`config.mk`:
```
export PLATFORM = ihp-sg13g2
export DESIGN_NAME = alu_pipe
export DESIGN_NICKNAME = d
export VERILOG_FILES = /design/src/rtl/alu_pipe.sv
export SDC_FILE = /design/constraint.sdc
export NUM_CORES = 1
export LEC_CHECK = 0
export BUFFER_PORTS_ARGS = -buffer_cell sg13g2_buf_2
export CORE_MARGIN = 24
export CORE_UTILIZATION = 45
export CTS_CLUSTER_DIAMETER = 150
export CTS_CLUSTER_SIZE = 7
export DETAILED_ROUTE_END_ITERATION = 8
export PLACE_DENSITY = 0.68
export REMOVE_ABC_BUFFERS = 1
export SYNTH_ARGS = -nofsm -noshare
export SYNTH_HDL_FRONTEND = slang
export SYNTH_SLANG_ARGS = --single-unit
```
`constraint.sdc`:
```
create_clock -name clk -period 3.5 [get_ports clk]
set_input_delay 0.35 -clock clk [delete_from_list [all_inputs] [get_ports clk]]
set_output_delay 0.35 -clock clk [all_outputs]
set_load 0.01 [all_outputs]
```
`src/rtl/alu_pipe.sv`:
```
// Registered EX-stage ALU: shifter / slt / add-sub / logic in one cycle, plus an
// iterative shift-add multiplier, behind a one-entry valid/ready output slot.
module alu_pipe #(
  parameter int WIDTH   = 32,
  parameter int SHAMT_W = 5
) (
  input  logic               clk,
  input  logic               reset,
  input  logic               in_valid,
  output logic               in_ready,
  input  logic [WIDTH-1:0]   x,
  input  logic [WIDTH-1:0]   y,
  input  logic [SHAMT_W-1:0] const_amt,
  input  logic               amt_sel,
  input  logic [1:0]         shift_func,
  input  logic [1:0]         logic_func,
  input  logic               add_sub,
  input  logic [1:0]         final_func,
  input  logic               mul_en,
  input  logic               mul_signed,
  output logic               out_valid,
  input  logic               out_ready,
  output logic [WIDTH-1:0]   out,
  output logic [WIDTH-1:0]   out_hi,
  output logic               zero_flag,
  output logic               ovf_flag,
  output logic               busy
);

  // Handshake: a transfer happens on a rising edge where valid && ready are both
  // high; the producer holds its fields stable while valid is high and ready is low.

  localparam int CNT_W = SHAMT_W + 1;

  typedef enum logic {S_IDLE, S_MUL} state_t;

  state_t               state_q, state_d;
  logic [CNT_W-1:0]     cnt_q, cnt_d;
  logic [2*WIDTH-1:0]   acc_q, acc_d;
  logic [2*WIDTH-1:0]   mcand_q, mcand_d;
  logic [WIDTH-1:0]     mplier_q, mplier_d;
  logic                 neg_q, neg_d;
  logic                 out_valid_q, out_valid_d;
  logic [WIDTH-1:0]     out_q, out_d;
  logic [WIDTH-1:0]     out_hi_q, out_hi_d;
  logic                 zero_q, zero_d;
  logic                 ovf_q, ovf_d;

  logic                 accept;
  logic                 slot_free;
  logic                 mul_done;
  logic                 mul_load;
  logic [SHAMT_W-1:0]   amt;
  logic [WIDTH-1:0]     shift_res;
  logic [WIDTH-1:0]     y_eff;
  logic [WIDTH-1:0]     low_sum;
  logic                 c_msb_in;
  logic                 c_msb_out;
  logic                 sum_msb;
  logic                 add_ovf;
  logic [WIDTH-1:0]     sum;
  logic [WIDTH-1:0]     slt_res;
  logic [WIDTH-1:0]     logic_res;
  logic [WIDTH-1:0]     alu_res;
  logic [WIDTH-1:0]     x_mag;
  logic [WIDTH-1:0]     y_mag;
  logic [2*WIDTH-1:0]   product;

  assign slot_free = !out_valid_q || out_ready;
  assign accept    = in_valid && in_ready;
  assign mul_done  = (state_q == S_MUL) && (cnt_q == CNT_W'(WIDTH));
  assign mul_load  = mul_done && slot_free;

  // State register and all datapath flops.
  always_ff @(posedge clk) begin
    if (reset) begin
      state_q     <= S_IDLE;
      cnt_q       <= '0;
      acc_q       <= '0;
      mcand_q     <= '0;
      mplier_q    <= '0;
      neg_q       <= 1'b0;
      out_valid_q <= 1'b0;
      out_q       <= '0;
      out_hi_q    <= '0;
      zero_q      <= 1'b0;
      ovf_q       <= 1'b0;
    end else begin
      state_q     <= state_d;
      cnt_q       <= cnt_d;
      acc_q       <= acc_d;
      mcand_q     <= mcand_d;
      mplier_q    <= mplier_d;
      neg_q       <= neg_d;
      out_valid_q <= out_valid_d;
      out_q       <= out_d;
      out_hi_q    <= out_hi_d;
      zero_q      <= zero_d;
      ovf_q       <= ovf_d;
    end
  end

  // Next-state logic.
  always_comb begin
    state_d = state_q;
    case (state_q)
      S_IDLE:  if (accept && mul_en) state_d = S_MUL;
      S_MUL:   if (mul_load) state_d = S_IDLE;
      default: state_d = S_IDLE;
    endcase
  end

  // FSM outputs.
  always_comb begin
    busy     = (state_q == S_MUL);
    in_ready = (state_q == S_IDLE) && slot_free && !reset;
  end

  // Single-cycle functional units.
  always_comb begin
    amt = amt_sel ? x[SHAMT_W-1:0] : const_amt;
    case (shift_func)
      2'b00:   shift_res = y;
      2'b01:   shift_res = y << amt;
      2'b10:   shift_res = y >> amt;
      default: shift_res = $unsigned($signed(y) >>> amt);
    endcase

    y_eff     = y ^ {WIDTH{add_sub}};
    low_sum   = {1'b0, x[WIDTH-2:0]} + {1'b0, y_eff[WIDTH-2:0]} + WIDTH'(add_sub);
    c_msb_in  = low_sum[WIDTH-1];
    sum_msb   = x[WIDTH-1] ^ y_eff[WIDTH-1] ^ c_msb_in;
    c_msb_out = (x[WIDTH-1] & y_eff[WIDTH-1]) | (x[WIDTH-1] & c_msb_in)
              | (y_eff[WIDTH-1] & c_msb_in);
    add_ovf   = c_msb_in ^ c_msb_out;
    sum       = {sum_msb, low_sum[WIDTH-2:0]};
    // True signed compare: the sign of the un-truncated difference.
    slt_res   = {{(WIDTH-1){1'b0}}, sum_msb ^ add_ovf};

    case (logic_func)
      2'b00:   logic_res = x & y;
      2'b01:   logic_res = x | y;
      2'b10:   logic_res = x ^ y;
      default: logic_res = ~(x | y);
    endcase

    case (final_func)
      2'b00:   alu_res = shift_res;
      2'b01:   alu_res = slt_res;
      2'b10:   alu_res = sum;
      default: alu_res = logic_res;
    endcase
  end

  // Multiplier iteration and output slot.
  always_comb begin
    x_mag    = (mul_signed && x[WIDTH-1]) ? -x : x;
    y_mag    = (mul_signed && y[WIDTH-1]) ? -y : y;
    product  = neg_q ? -acc_q : acc_q;

    cnt_d    = cnt_q;
    acc_d    = acc_q;
    mcand_d  = mcand_q;
    mplier_d = mplier_q;
    neg_d    = neg_q;

    if (state_q == S_IDLE && accept && mul_en) begin
      cnt_d    = '0;
      acc_d    = '0;
      mcand_d  = {{WIDTH{1'b0}}, x_mag};
      mplier_d = y_mag;
      neg_d    = mul_signed && (x[WIDTH-1] ^ y[WIDTH-1]);
    end else if (state_q == S_MUL && !mul_done) begin
      acc_d    = acc_q + (mplier_q[0] ? mcand_q : '0);
      mcand_d  = mcand_q << 1;
      mplier_d = mplier_q >> 1;
      cnt_d    = cnt_q + 1'b1;
    end

    out_valid_d = out_valid_q && !out_ready;
    out_d       = out_q;
    out_hi_d    = out_hi_q;
    zero_d      = zero_q;
    ovf_d       = ovf_q;

    // in_ready is low while MUL, so a new accept and a multiply load never coincide.
    if (accept && !mul_en) begin
      out_valid_d = 1'b1;
      out_d       = alu_res;
      out_hi_d    = '0;
      zero_d      = (alu_res == '0);
      ovf_d       = add_ovf;
    end else if (mul_load) begin
      out_valid_d = 1'b1;
      out_d       = product[WIDTH-1:0];
      out_hi_d    = product[2*WIDTH-1:WIDTH];
      zero_d      = (product[WIDTH-1:0] == '0);
      ovf_d       = 1'b0;
    end
  end

  assign out_valid = out_valid_q;
  assign out       = out_q;
  assign out_hi    = out_hi_q;
  assign zero_flag = zero_q;
  assign ovf_flag  = ovf_q;

endmodule

```
Yosys cells after proc, flatten, opt, wreduce, memory -nomap -nowiden. Cells that the tools add are included.

Reductions and logical operators: 29. Multiplexer cells: 23. Add/subtract/negate cells: 7. Eq/ne operators: 7. Shift-type cells: 3. Bitwise gates (word level): 16.

Operators by type and width (number): case mux 32 bit (3 select lines) (3); 2-to-1 mux 32 bit (8); 2-to-1 mux 64 bit (2); adder 64 bit (1); zero test 32 bit (2); negator 32 bit (2); negator 64 bit (1); XOR 32 bit (2); adder 31 x 31 -> 32 bit (1); adder 32 x 1 -> 32 bit (1); bitwise AND 32 bit (1); inverter 32 bit (1); bitwise OR 32 bit (1); << shifter 32 x 5 -> 32 bit (1); right shift 32 x 5 -> 32 bit (1); >>> shifter 32 x 5 -> 32 bit (1); logical AND 1 bit (14); 2-to-1 mux 1 bit (8); adder 6 x 1 -> 6 bit, second input constant (1); equality test 2 x 1 -> 1 bit, second input constant (3); equality test 2 bit, second input constant (3); equality test 6 bit, second input constant (1); zero test 2 bit (3); zero test 1 bit (5); other kinds (9) (18).

Register bits: 235. Input bits: 83. Output and inout port bits: 69. Logic and storage cells: 97.

Depth between registers and ports, before layout. Gate-level depths: netlist of the first run.

Depth after elaboration: 11. Mapped depth: 25. Mapped depth without buffers: 16.

Worst setup path after synthesis of the first run. OpenSTA, ideal clock, no wires.

Kind: input to register. From: in x[0]. To: reg zero_q, in the netlist zero_flag. Path slack: 0.419 ns. Library setup time: 0.129 ns. Stages: 19. Arrival time: 2.952 ns. Buffers on the path: 5. Path through: buf_2 -> buf_2 -> mux2_1 -> buf_2 -> buf_2 -> buf_1 -> mux4_1 -> nand2_1 -> nand4_1 -> a22oi_1 -> nand4_1 -> or2_1 -> or4_1 -> or4_1 -> or3_1 -> nor4_1 -> and4_1 -> nand4_1 -> o21ai_1.

Cells in the longest elaborated chain, start to end: 10. Elaborated cells between the ends (all ways): 22.

RTL lines: start: declaration (RTL line 11) `input logic [WIDTH-1:0] x,`; adder 31 x 31 -> 32 bit (RTL line 130) `low_sum = {1'b0, x[WIDTH-2:0]} + {1'b0, y_eff[WIDTH-2:0]} + WIDTH'(add_sub);`; adder 32 x 1 -> 32 bit (RTL line 130); bitwise AND 1 bit (RTL line 133) `c_msb_out = (x[WIDTH-1] & y_eff[WIDTH-1]) | (x[WIDTH-1] & c_msb_in)`; bitwise OR 1 bit (RTL line 133); bitwise OR 1 bit (RTL line 134) `| (y_eff[WIDTH-1] & c_msb_in);`; XOR 1 bit (RTL line 135) `add_ovf = c_msb_in ^ c_msb_out;`; XOR 1 bit (RTL line 138) `slt_res = {{(WIDTH-1){1'b0}}, sum_msb ^ add_ovf};`; case mux 32 bit (3 select lines) * (RTL line 147) `case (final_func)`; zero test 32 bit * (RTL line 191) `zero_d = (alu_res == '0);`; 2-to-1 mux 1 bit * (RTL line 187) `if (accept && !mul_en) begin`; end signal: assignment (RTL line 98) `zero_q <= zero_d;`; end: declaration (RTL line 46) `logic zero_q, zero_d;`.

Every way passes the cells marked *; elsewhere a longest branch is shown, timed or not. A chain may end at the register's enable or synchronous reset.

Worst setup path after layout of the first run.
From: in amt_sel. To: reg zero_q, in the netlist zero_flag.

Cells in the longest elaborated chain, start to end: 6. Elaborated cells between the ends (all ways): 8.

RTL lines: start: declaration (RTL line 14) `input logic amt_sel,`; 2-to-1 mux 5 bit * (RTL line 121) `amt = amt_sel ? x[SHAMT_W-1:0] : const_amt;`; >>> shifter 32 x 5 -> 32 bit, or another cell as far along (RTL line 126) `default: shift_res = $unsigned($signed(y) >>> amt);`; case mux 32 bit (3 select lines) * (RTL line 122) `case (shift_func)`; case mux 32 bit (3 select lines) * (RTL line 147); zero test 32 bit * (RTL line 191); 2-to-1 mux 1 bit * (RTL line 187).

Marks and branches as above.

==> results of run 1 <==
final cells by class:
class / count / area [um^2] / share of cell area (%)
tie: 235 / 1710 / 2.92
timing repair buffer: 799 / 6420 / 11.0
multi-input combinational: 3472 / 35900 / 61.4
sequential: 235 / 11500 / 19.7
inverter: 126 / 689 / 1.18
clock buffer: 50 / 2250 / 3.84
layout by cell type, fill, tap and decap left out, drive strengths merged, types with 80 or more instances in the layout:
cell and instances:
buf 849, and2 107, a22oi 177, xor2 140
o21ai 477, tiehi 235, inv 126, dfrbpq 235
nor2b 111, nand2 540, nand3 136, mux2 121
nor2 421, xnor2 260, nor3 100, a221oi 80
a21oi 398
power by group:
part	switching, mW	internal (mW)
sequential	0.0273	3.70
combinational	1.09	0.696
clock	0.957	2.05
critical path, delay by kind of cell:
family	cells	cell delay, ns
buf+inv	4	0.48
simple gates	6	1.13
mux	1	0.22
compound gates	8	1.22
worst max-delay path by stage:
stage	startpoint	endpoint	slack (ns)	cells past startpoint
2_1_floorplan	mplier_q[0]	acc_q[58]	-1.75	15
3_3_place_gp	amt_sel	zero_flag	-0.009	19
3_5_place_dp	amt_sel	zero_flag	-0.01	19
4_1_cts	acc_q[0]	acc_q[62]	0.11	18
5_1_grt	mplier_q[0]	acc_q[53]	-0.01	16
6_report	amt_sel	zero_flag	0.23	19
kinds of logic (layout without fill, tap and decap cells):
group	Yosys count	after routing
AND/OR/NAND/NOR	1726	1726
AO/OA/AOI/OAI	1184	1184
buffers and inverters	764	975
XOR/XNOR	400	400
flip-flops	235	235
multiplexers	162	162
other	1	235
registers in the layout (all words and copies together) (netlist names):
| register | flops |
|---|---|
| ovf_flag | 1 |
| out_valid | 1 |
| cnt_q | 6 |
| out_hi | 32 |
| zero_flag | 1 |
| busy | 1 |
| acc_q | 64 |
| neg_q | 1 |
| out | 32 |
| mplier_q | 32 |
| mcand_q | 64 |
metrics by stage:
| stage | worst slack [ns] | power [mW] | TNS [ns] | util [%] |
|---|---|---|---|---|
| final | 0.233 | 8.53 | 0 | 50.0 |
| after global routing | -0.0129 | 8.80 | -0.0129 | 50.0 |
| after floorplan | -1.75 | 4.81 | -56.76 | - |
| after global placement | -0.00916 | 5.48 | -0.00916 | 48.0 |
| after CTS | 0.113 | 8.50 | 0 | 49.9 |
| after detailed placement | -0.0115 | 5.49 | -0.0115 | 48.0 |
per-layer routing:
layer	global-route usage (%)	part of all wire [%]	vias up
Metal1	-	-	16000
Metal2	27.5	47	14900
Metal3	18.4	44	1463
Metal4	0.860	8.0	67
Metal5	0.0463	0.43	-
timing repair:
item / in CTS / in global routing
resized for setup: 0 / 1
setup buffers: 0 / 4
setup endpoints to repair: 0 / 7
==> impl_metrics.ini, run 1 <==
[clock_network]
cts_htree_levels = 3
clkSinkCount = 235
clk_pin_slew_ns = 0.03
cts_hold_buf = 0
cts_tree = built
clk_path_buf_depth = 3
clk_latency_ns = 0.28
tritoncts.num_buffers = 43
clockRootBuffer = buf_16

[timing]
setup_viol = 0
post-route-min-period_ns = 3.27
holdWs_ns = 0.287
drv_fanout = 0
finalHoldViolCount = 0
slew_headroom_pct = 78.7
finalClockSkew_ns = 0.0111
timing.fmax_mhz = 306
finalCritPeriodShare_pct = 93.3
worst_pin_slew_ns = 0.533
drv_slew = 0

[global_route]
antenna_found_initial = 2
grt_max_degree = 9
grt_usage_pct = 11.5
grt_pass1_wl_mm = 212
gr-total-overflow = 0
grt_pass1_vias = 30700

[critical_path]
cp-start-kind = input pin
rr_worst_depth = 17
r2r_end = acc_q[53]
cp_max_fo = 8
r2r-start = mplier_q[0]
cp.arrival_ns = 3.41
required_ns = 3.64
r2r_slack_ns = 0.24
cpPeakStageDelay_ns = 0.26
path_common_cell = o21ai_1
worstSetupEndpointType = register
crit_type = in2reg
path_cells = buf_2 > mux2_1 > buf_8 > buf_1 > buf_1 > a21oi_1 > o21ai_1 > o21ai_1 > a221oi_1 > a21oi_1 > a22oi_1 > o21ai_1 > or4_1 > or4_1 > or3_1 > nor4_1 > and4_1 > nand4_1 > o21ai_1
critPathSlowestCell = or4_1

[floorplan]
io_pins = 152
core_area_um2 = 117000
die_x_um = 392
tapcell.inserted = 0
start_util_pct = 45.6
row_count = 90
fp.dieH_um = 392
die_area_um2 = 154000

[synthesis]
syn_area_um2 = 53300
synth_commonest_cells = nand2_1, buf_1, o21ai_1
synth_comb_area_leader = simple AND/OR/NAND/NOR gates
ys.flop_type = dfrbpq_1
syn_inst = 4472
ys_ff_latch = 235
ys_top_cells_by_area = dfrbpq_1, o21ai_1, nand2_1
synth_top_area_share_pct = 21.6
synth_compound_area_share_pct = 21.9
synthXorXnorAreaFrac_pct = 10.9
synthSimpleGateAreaFrac_pct = 27.4
yosysWarnings = 1
postSynthAreaPerCell_um2 = 11.9
synth_area_leader_cell = dfrbpq_1
synthMuxAreaShare_pct = 7.06
ys_seq_area_share_pct = 21.6
yosysMostFrequentCell = nand2_1
yosysUniqueCellTypes = 39

[pwr]
powerDensity_nw_per_um2 = 146
peakVddDrop_mv = 5.54
leakage_nw = 3870

[drt]
metal4_length_mm = 11.3
routed_wl_mm = 141
via_per_inst = 6.61
drt-metal2-wl_mm = 66.5
drc = 0
initialDrtViolationCount = 2711
metal3_length_mm = 62.4
wl_per_cell_um = 28.6
antenna_left = 0
vias = 32500
first_pass_iters = 5

[final_layout]
stdcell_count = 4917
nets = 4995
final_area_um2 = 58400
fill_cells = 7211
layout-drive-gt1-share_pct = 5.82
area_growth_pct = 9.71
num_antenna_cells = 0

[hold_path]
hp-class = in2reg
holdCritStartpoint = reset
holdPathStages = 2
min_to = mplier_q[5]

[placed_design]
dp.cells = 4863
place_congestion = 0.610
dp_hpwl_mm = 117
port_buffers = 151
postPlaceCellArea_um2 = 56200

[run]
drv_cap = 0

[status]
outcome = finished, final reports clean
No activity file was read; power rests on OpenSTA's default activity.
==> run 2: changes to the inputs <==
- ABC_AREA: not set -> 1
- CORE_UTILIZATION: 45 -> 50
- PLACE_DENSITY: 0.68 -> 0.75
- RECOVER_POWER: not set -> 25
==> run 2 against run 1 <==
Against the previous run:
- the run now ends with setup timing unresolved
- sequential share of layout area increased by 3.5 points
- worst hold slack got worse by 0.0083 ns
- routed wire length decreased by 21%
- final cell count decreased by 9.4%
- synthesized cell count decreased by 18%
- critical path type is now reg2reg
- clock power decreased by 2%
- maximum frequency decreased by 14%
- largest power group unchanged
- largest cell class unchanged
==> impl_metrics.ini, run 2 <==
[critical_path]
cp-start-kind = register
cp_max_fo = 4
r2r-start = acc_q[0]
path_common_cell = buf_1
crit_buf_inv = 43
worstSetupEndpointType = register
crit_start = acc_q[0]
cp.arrival_ns = 3.92
cpPeakStageDelay_ns = 0.22
cpLargestDelayFamily = buffers and inverters
critPathSlowestCell = dfrbpq_2
crit_type = reg2reg
required_ns = 3.64

[run]
drv_cap = 0

[clock_network]
clk_path_buf_depth = 3
cts_tree = built
clkSinkCount = 235
tritoncts.num_buffers = 43
clk_pin_slew_ns = 0.02
cts_htree_levels = 3
clk_latency_ns = 0.27
cts_hold_buf = 0
clockRootBuffer = buf_16

[drt]
drc = 0
wl_per_cell_um = 24.9
drt-metal2-wl_mm = 53.0
antenna_left = 0
metal4_length_mm = 11.0
first_pass_iters = 5
initialDrtViolationCount = 2078
metal3_length_mm = 46.6
via_per_inst = 6.08
routed_wl_mm = 111
vias = 27100

[placed_design]
dp_slack_ns = -0.255
place_congestion = 0.596
dp_hpwl_mm = 91.1
port_buffers = 151

[floorplan]
fp.dieH_um = 337
row_count = 75
die_x_um = 337
tapcell.inserted = 0
die_area_um2 = 113000
start_util_pct = 50.9
io_pins = 152
core_area_um2 = 81800

[final_layout]
layout-drive-gt1-share_pct = 7.32
fill_cells = 4761
final_common_cell = buf_1
num_antenna_cells = 0
area_growth_pct = 19.1
top_regs = acc_q x64, mcand_q x64
layout_common_cells = buf_1, a21oi_1, nand2_1
nets = 4533

[timing]
fin_ws_ns = -0.282
post-route-min-period_ns = 3.78
finalClockSkew_ns = 0.00969
finalHoldViolCount = 0
worst_pin_slew_ns = 0.530
drv_slew = 0
timing.fmax_mhz = 264
fin_setup_tns_ns = -0.387
slew_headroom_pct = 78.9
drv_fanout = 0
setup_viol = 2
grt_setup_unrepaired = true
finalCritPeriodShare_pct = 108

[global_route]
gr-total-overflow = 0
grt_usage_pct = 12.3
grt_pass1_wl_mm = 166
antenna_found_initial = 0
grt_pass1_vias = 25100
grt_max_degree = 9

[synthesis]
yosysMostFrequentCell = a21oi_1
synth_commonest_cells = a21oi_1, nand2_1, o21ai_1
syn_inst = 3660
synth_top_area_share_pct = 27.6
ys_seq_area_share_pct = 27.6
ys.flop_type = dfrbpq_1
ys_ff_latch = 235
postSynthAreaPerCell_um2 = 11.4
yosysWarnings = 1
syn_area_um2 = 41700
synth_area_leader_cell = dfrbpq_1
yosysUniqueCellTypes = 38
ys_top_cells_by_area = dfrbpq_1, a21oi_1, o21ai_1

[pwr]
peakVddDrop_mv = 4.94
powerDensity_nw_per_um2 = 172
leakage_nw = 2210

[hold_path]
hp-class = in2reg
holdCritStartpoint = reset

[status]
failed_checks = setup timing
outcome = finished with violations
[run 2: worst register-to-register path: cells and delay by family (launching register included)]
kind	cells	stage delay (ns)
compound gates	2	0.19
simple gates	1	0.11
xor+xnor	1	0.11
buf+inv	43	3.02
flops	1	0.22
[run 2: path summary, 6_finish.rpt]
kind / endpoint / slack, ns / cells past startpoint
setup / recovery: acc_q[1] / -0.28 / 47
hold / removal: out[24] / 0.28 / 2
setup reg to reg: acc_q[1] / -0.28 / 47
hold reg to reg: mcand_q[63] / 0.28 / 2
[run 2: routing by layer]
layer	vias up	global-route usage, %	part of all wire (%)
Metal2	12000	30.4	48
Metal5	-	0	0.36
Metal1	13600	-	-
Metal4	49	1.13	10
Metal3	1421	18.9	42
[run 2: logic make-up (layout without fill, tap and decap cells)]
group | Yosys count | in the layout | share of synthesized area, %
XOR/XNOR | 226 | 226 | 7.88
AO/OA/AOI/OAI | 1130 | 1130 | 26.0
buffers and inverters | 735 | 1296 | 12.3
flip-flops | 235 | 235 | 27.6
multiplexers | 14 | 14 | 0.610
other | 1 | 235 | 0.0174
AND/OR/NAND/NOR | 1319 | 1319 | 25.6
[run 2: cell type report]
type / count / area, um^2 / area share, %
repair buffers: 817 / 6330 / 12.8
inverters: 429 / 2410 / 4.86
multi-input cells: 2689 / 25400 / 51.2
clock buffers: 50 / 2250 / 4.53
flip-flops and latches: 235 / 11500 / 23.2
tie cells: 235 / 1710 / 3.44
[run 2: metrics by stage]
stage | instance area, um^2 | hold slack (ns) | total power [mW] | utilization (%) | cells
detailed placement | 46500 | 0.279 | 5.50 | 56.9 | 4333
global route | 49600 | 0.236 | 8.83 | 60.6 | 4455
global placement | 46500 | 0.282 | 5.48 | 56.9 | 4332
CTS | 48800 | 0.235 | 8.45 | 59.6 | 4383
floorplan | 40700 | 0.267 | 4.85 | - | 3588
finish | 49600 | 0.279 | 8.52 | 60.6 | 4455
[run 2: what timing repair did]
action | in CTS | in global routing
setup endpoints to repair | 1 | 44
resized for setup | 3 | 92
pin swaps | 0 | 26
setup buffers | 0 | 73
hold endpoints to repair | 0 | 0
[run 2: report_power, final]
group          internal, mW  total (mW)  switching [mW]
sequential             3.79        3.85          0.0604
clock                  2.05        2.96           0.906
combinational         0.623        1.71            1.09
total                  6.46        8.52            2.06
==> run 3: changes to the inputs <==
- PLACE_DENSITY: 0.75 -> 0.68
==> run 3 against run 2 <==
Against the previous run:
- the run now ends clean
- routed wire length is 1.1% higher
- register-to-register slack better by 0.31 ns
- maximum frequency is 8.8% higher
- core utilization is 0.16 points higher
- critical path type unchanged
- critical endpoint is now out_hi[25]
- highest routed layer unchanged
==> impl_metrics.ini, run 3 (synthesis gave the netlist of run 2 again) <==
[timing]
finalCritPeriodShare_pct = 99.3
finalClockSkew_ns = 0.0114
drv_fanout = 0
timing.fmax_mhz = 288
holdWs_ns = 0.290
post-route-min-period_ns = 3.47
finalHoldViolCount = 0
setup_viol = 0
grt_setup_unrepaired = true
drv_slew = 0
worst_pin_slew_ns = 0.611
slew_headroom_pct = 75.6

[global_route]
antenna_found_initial = 0
grt_pass1_vias = 25100
grt_pass1_wl_mm = 169
gr-total-overflow = 0
grt_max_degree = 9
grt_usage_pct = 12.6

[floorplan]
tapcell.inserted = 0
die_area_um2 = 113000
core_area_um2 = 81800
row_count = 75
start_util_pct = 50.9
die_x_um = 337
io_pins = 152
fp.dieH_um = 337

[final_layout]
utilization_pct = 60.8
num_antenna_cells = 0
layout-drive-gt1-share_pct = 7.83
nets = 4512
area_growth_pct = 19.4
final_common_cell = buf_1
top_regs = acc_q x64, mcand_q x64
layout_common_cells = buf_1, a21oi_1, nand2_1

[critical_path]
crit_type = reg2reg
cp.depth = 36
crit_buf_inv = 3
cp_max_fo = 3
cpPeakStageDelay_ns = 0.21
path_common_cell = nand2_2
critPathSlowestCell = dfrbpq_2
r2r-start = acc_q[0]
r2r_slack_ns = 0.03
cpLargestDelayFamily = simple AND/OR/NAND/NOR gates
r2r_end = out_hi[25]
crit_path_end = out_hi[25]
crit_start = acc_q[0]
rr_worst_depth = 36
cp-start-kind = register
required_ns = 3.65
cp.arrival_ns = 3.63
worstSetupEndpointType = register

[clock_network]
cts_htree_levels = 3
clk_pin_slew_ns = 0.02
cts_tree = built
cts_hold_buf = 0
clk_latency_ns = 0.28
clk_path_buf_depth = 3
clockRootBuffer = buf_16
clkSinkCount = 235
tritoncts.num_buffers = 43

[pwr]
leakage_nw = 2180
powerDensity_nw_per_um2 = 173
peakVddDrop_mv = 5.51
power.total_mw = 8.59

[drt]
drt-metal2-wl_mm = 55.5
initialDrtViolationCount = 1745
top_layer = Metal5
routed_wl_mm = 112
metal3_length_mm = 47.1
antenna_left = 0
vias = 26800
first_pass_iters = 5
drc = 0
via_per_inst = 6.05
wl_per_cell_um = 25.3
metal4_length_mm = 9.47

[run]
drv_cap = 0

[placed_design]
place_congestion = 0.608
port_buffers = 151
dp_hpwl_mm = 93.1

[status]
outcome = finished, final reports clean

[hold_path]
hp-class = reg2reg
==> run 3: cell types whose count changed in the layout (fill, tap and decap cells not counted), sizes merged <==
cell	change
buf	-21
==> run 3: worst min-delay path by stage <==
stage / from / to / depth (start not counted) / slack, ns
after global routing: out_ready / out_valid / 3 / 0.25
final: mcand_q[63] / mcand_q[63] / 2 / 0.29
after CTS: out_ready / out_valid / 3 / 0.25
after global placement: mcand_q[63] / mcand_q[63] / 2 / 0.28
after floorplan: mcand_q[63] / mcand_q[63] / 2 / 0.27
after detailed placement: mcand_q[63] / mcand_q[63] / 2 / 0.29
==> run 3: layout make-up <==
type | instances | area, um^2
Inverter | 429 | 2420
Multi-Input combinational cell | 2689 | 25400
Sequential cell | 235 | 11500
Fill cell | 4855 | 32100
Tie cell | 235 | 1710
Clock buffer | 50 | 2250
Timing Repair Buffer | 796 | 6450
==> run 3: what timing repair did <==
item,4_1_cts,5_1_grt
setup endpoints to repair,1,41
pin swaps,3,38
gates resized for setup,4,116
setup buffers,0,39
==> run 3: worst reg2reg max path, delay by kind of cell (launching register included) <==
family	cells	stage delay (ns)
and+or+nand+nor	30	2.61
buffers and inverters	3	0.24
DFF	1	0.21
AOI/OAI and AO/OA	2	0.15
xor gates and xnor gates	1	0.14
==> run 3: layer usage <==
layer	vias up	global-route usage (%)
Metal5	-	0
Metal4	20	0.904
Metal3	1153	19.2
Metal2	12100	31.8
Metal1	13500	-
==> run 3: report_power, final <==
| group | total (mW) | switching [mW] | internal, mW |
|---|---|---|---|
| clock network | 3.00 | 0.942 | 2.05 |
| registers | 3.85 | 0.0614 | 3.79 |
| logic | 1.74 | 1.10 | 0.644 |
| total | 8.59 | 2.10 | 6.48 |
==> run 3: metrics by stage <==
step / instance area [um^2] / setup TNS (ns) / cells / setup WS [ns]
2_1_floorplan: 40700 / -236.84 / 3588 / -2.38
3_3_place_gp: 46700 / -0.346 / 4347 / -0.346
3_5_place_dp: 46700 / -0.484 / 4348 / -0.484
4_1_cts: 49000 / 0 / 4398 / 0.0120
5_1_grt: 49700 / -4.18 / 4434 / -0.275
6_report: 49700 / 0 / 4434 / 0.0258
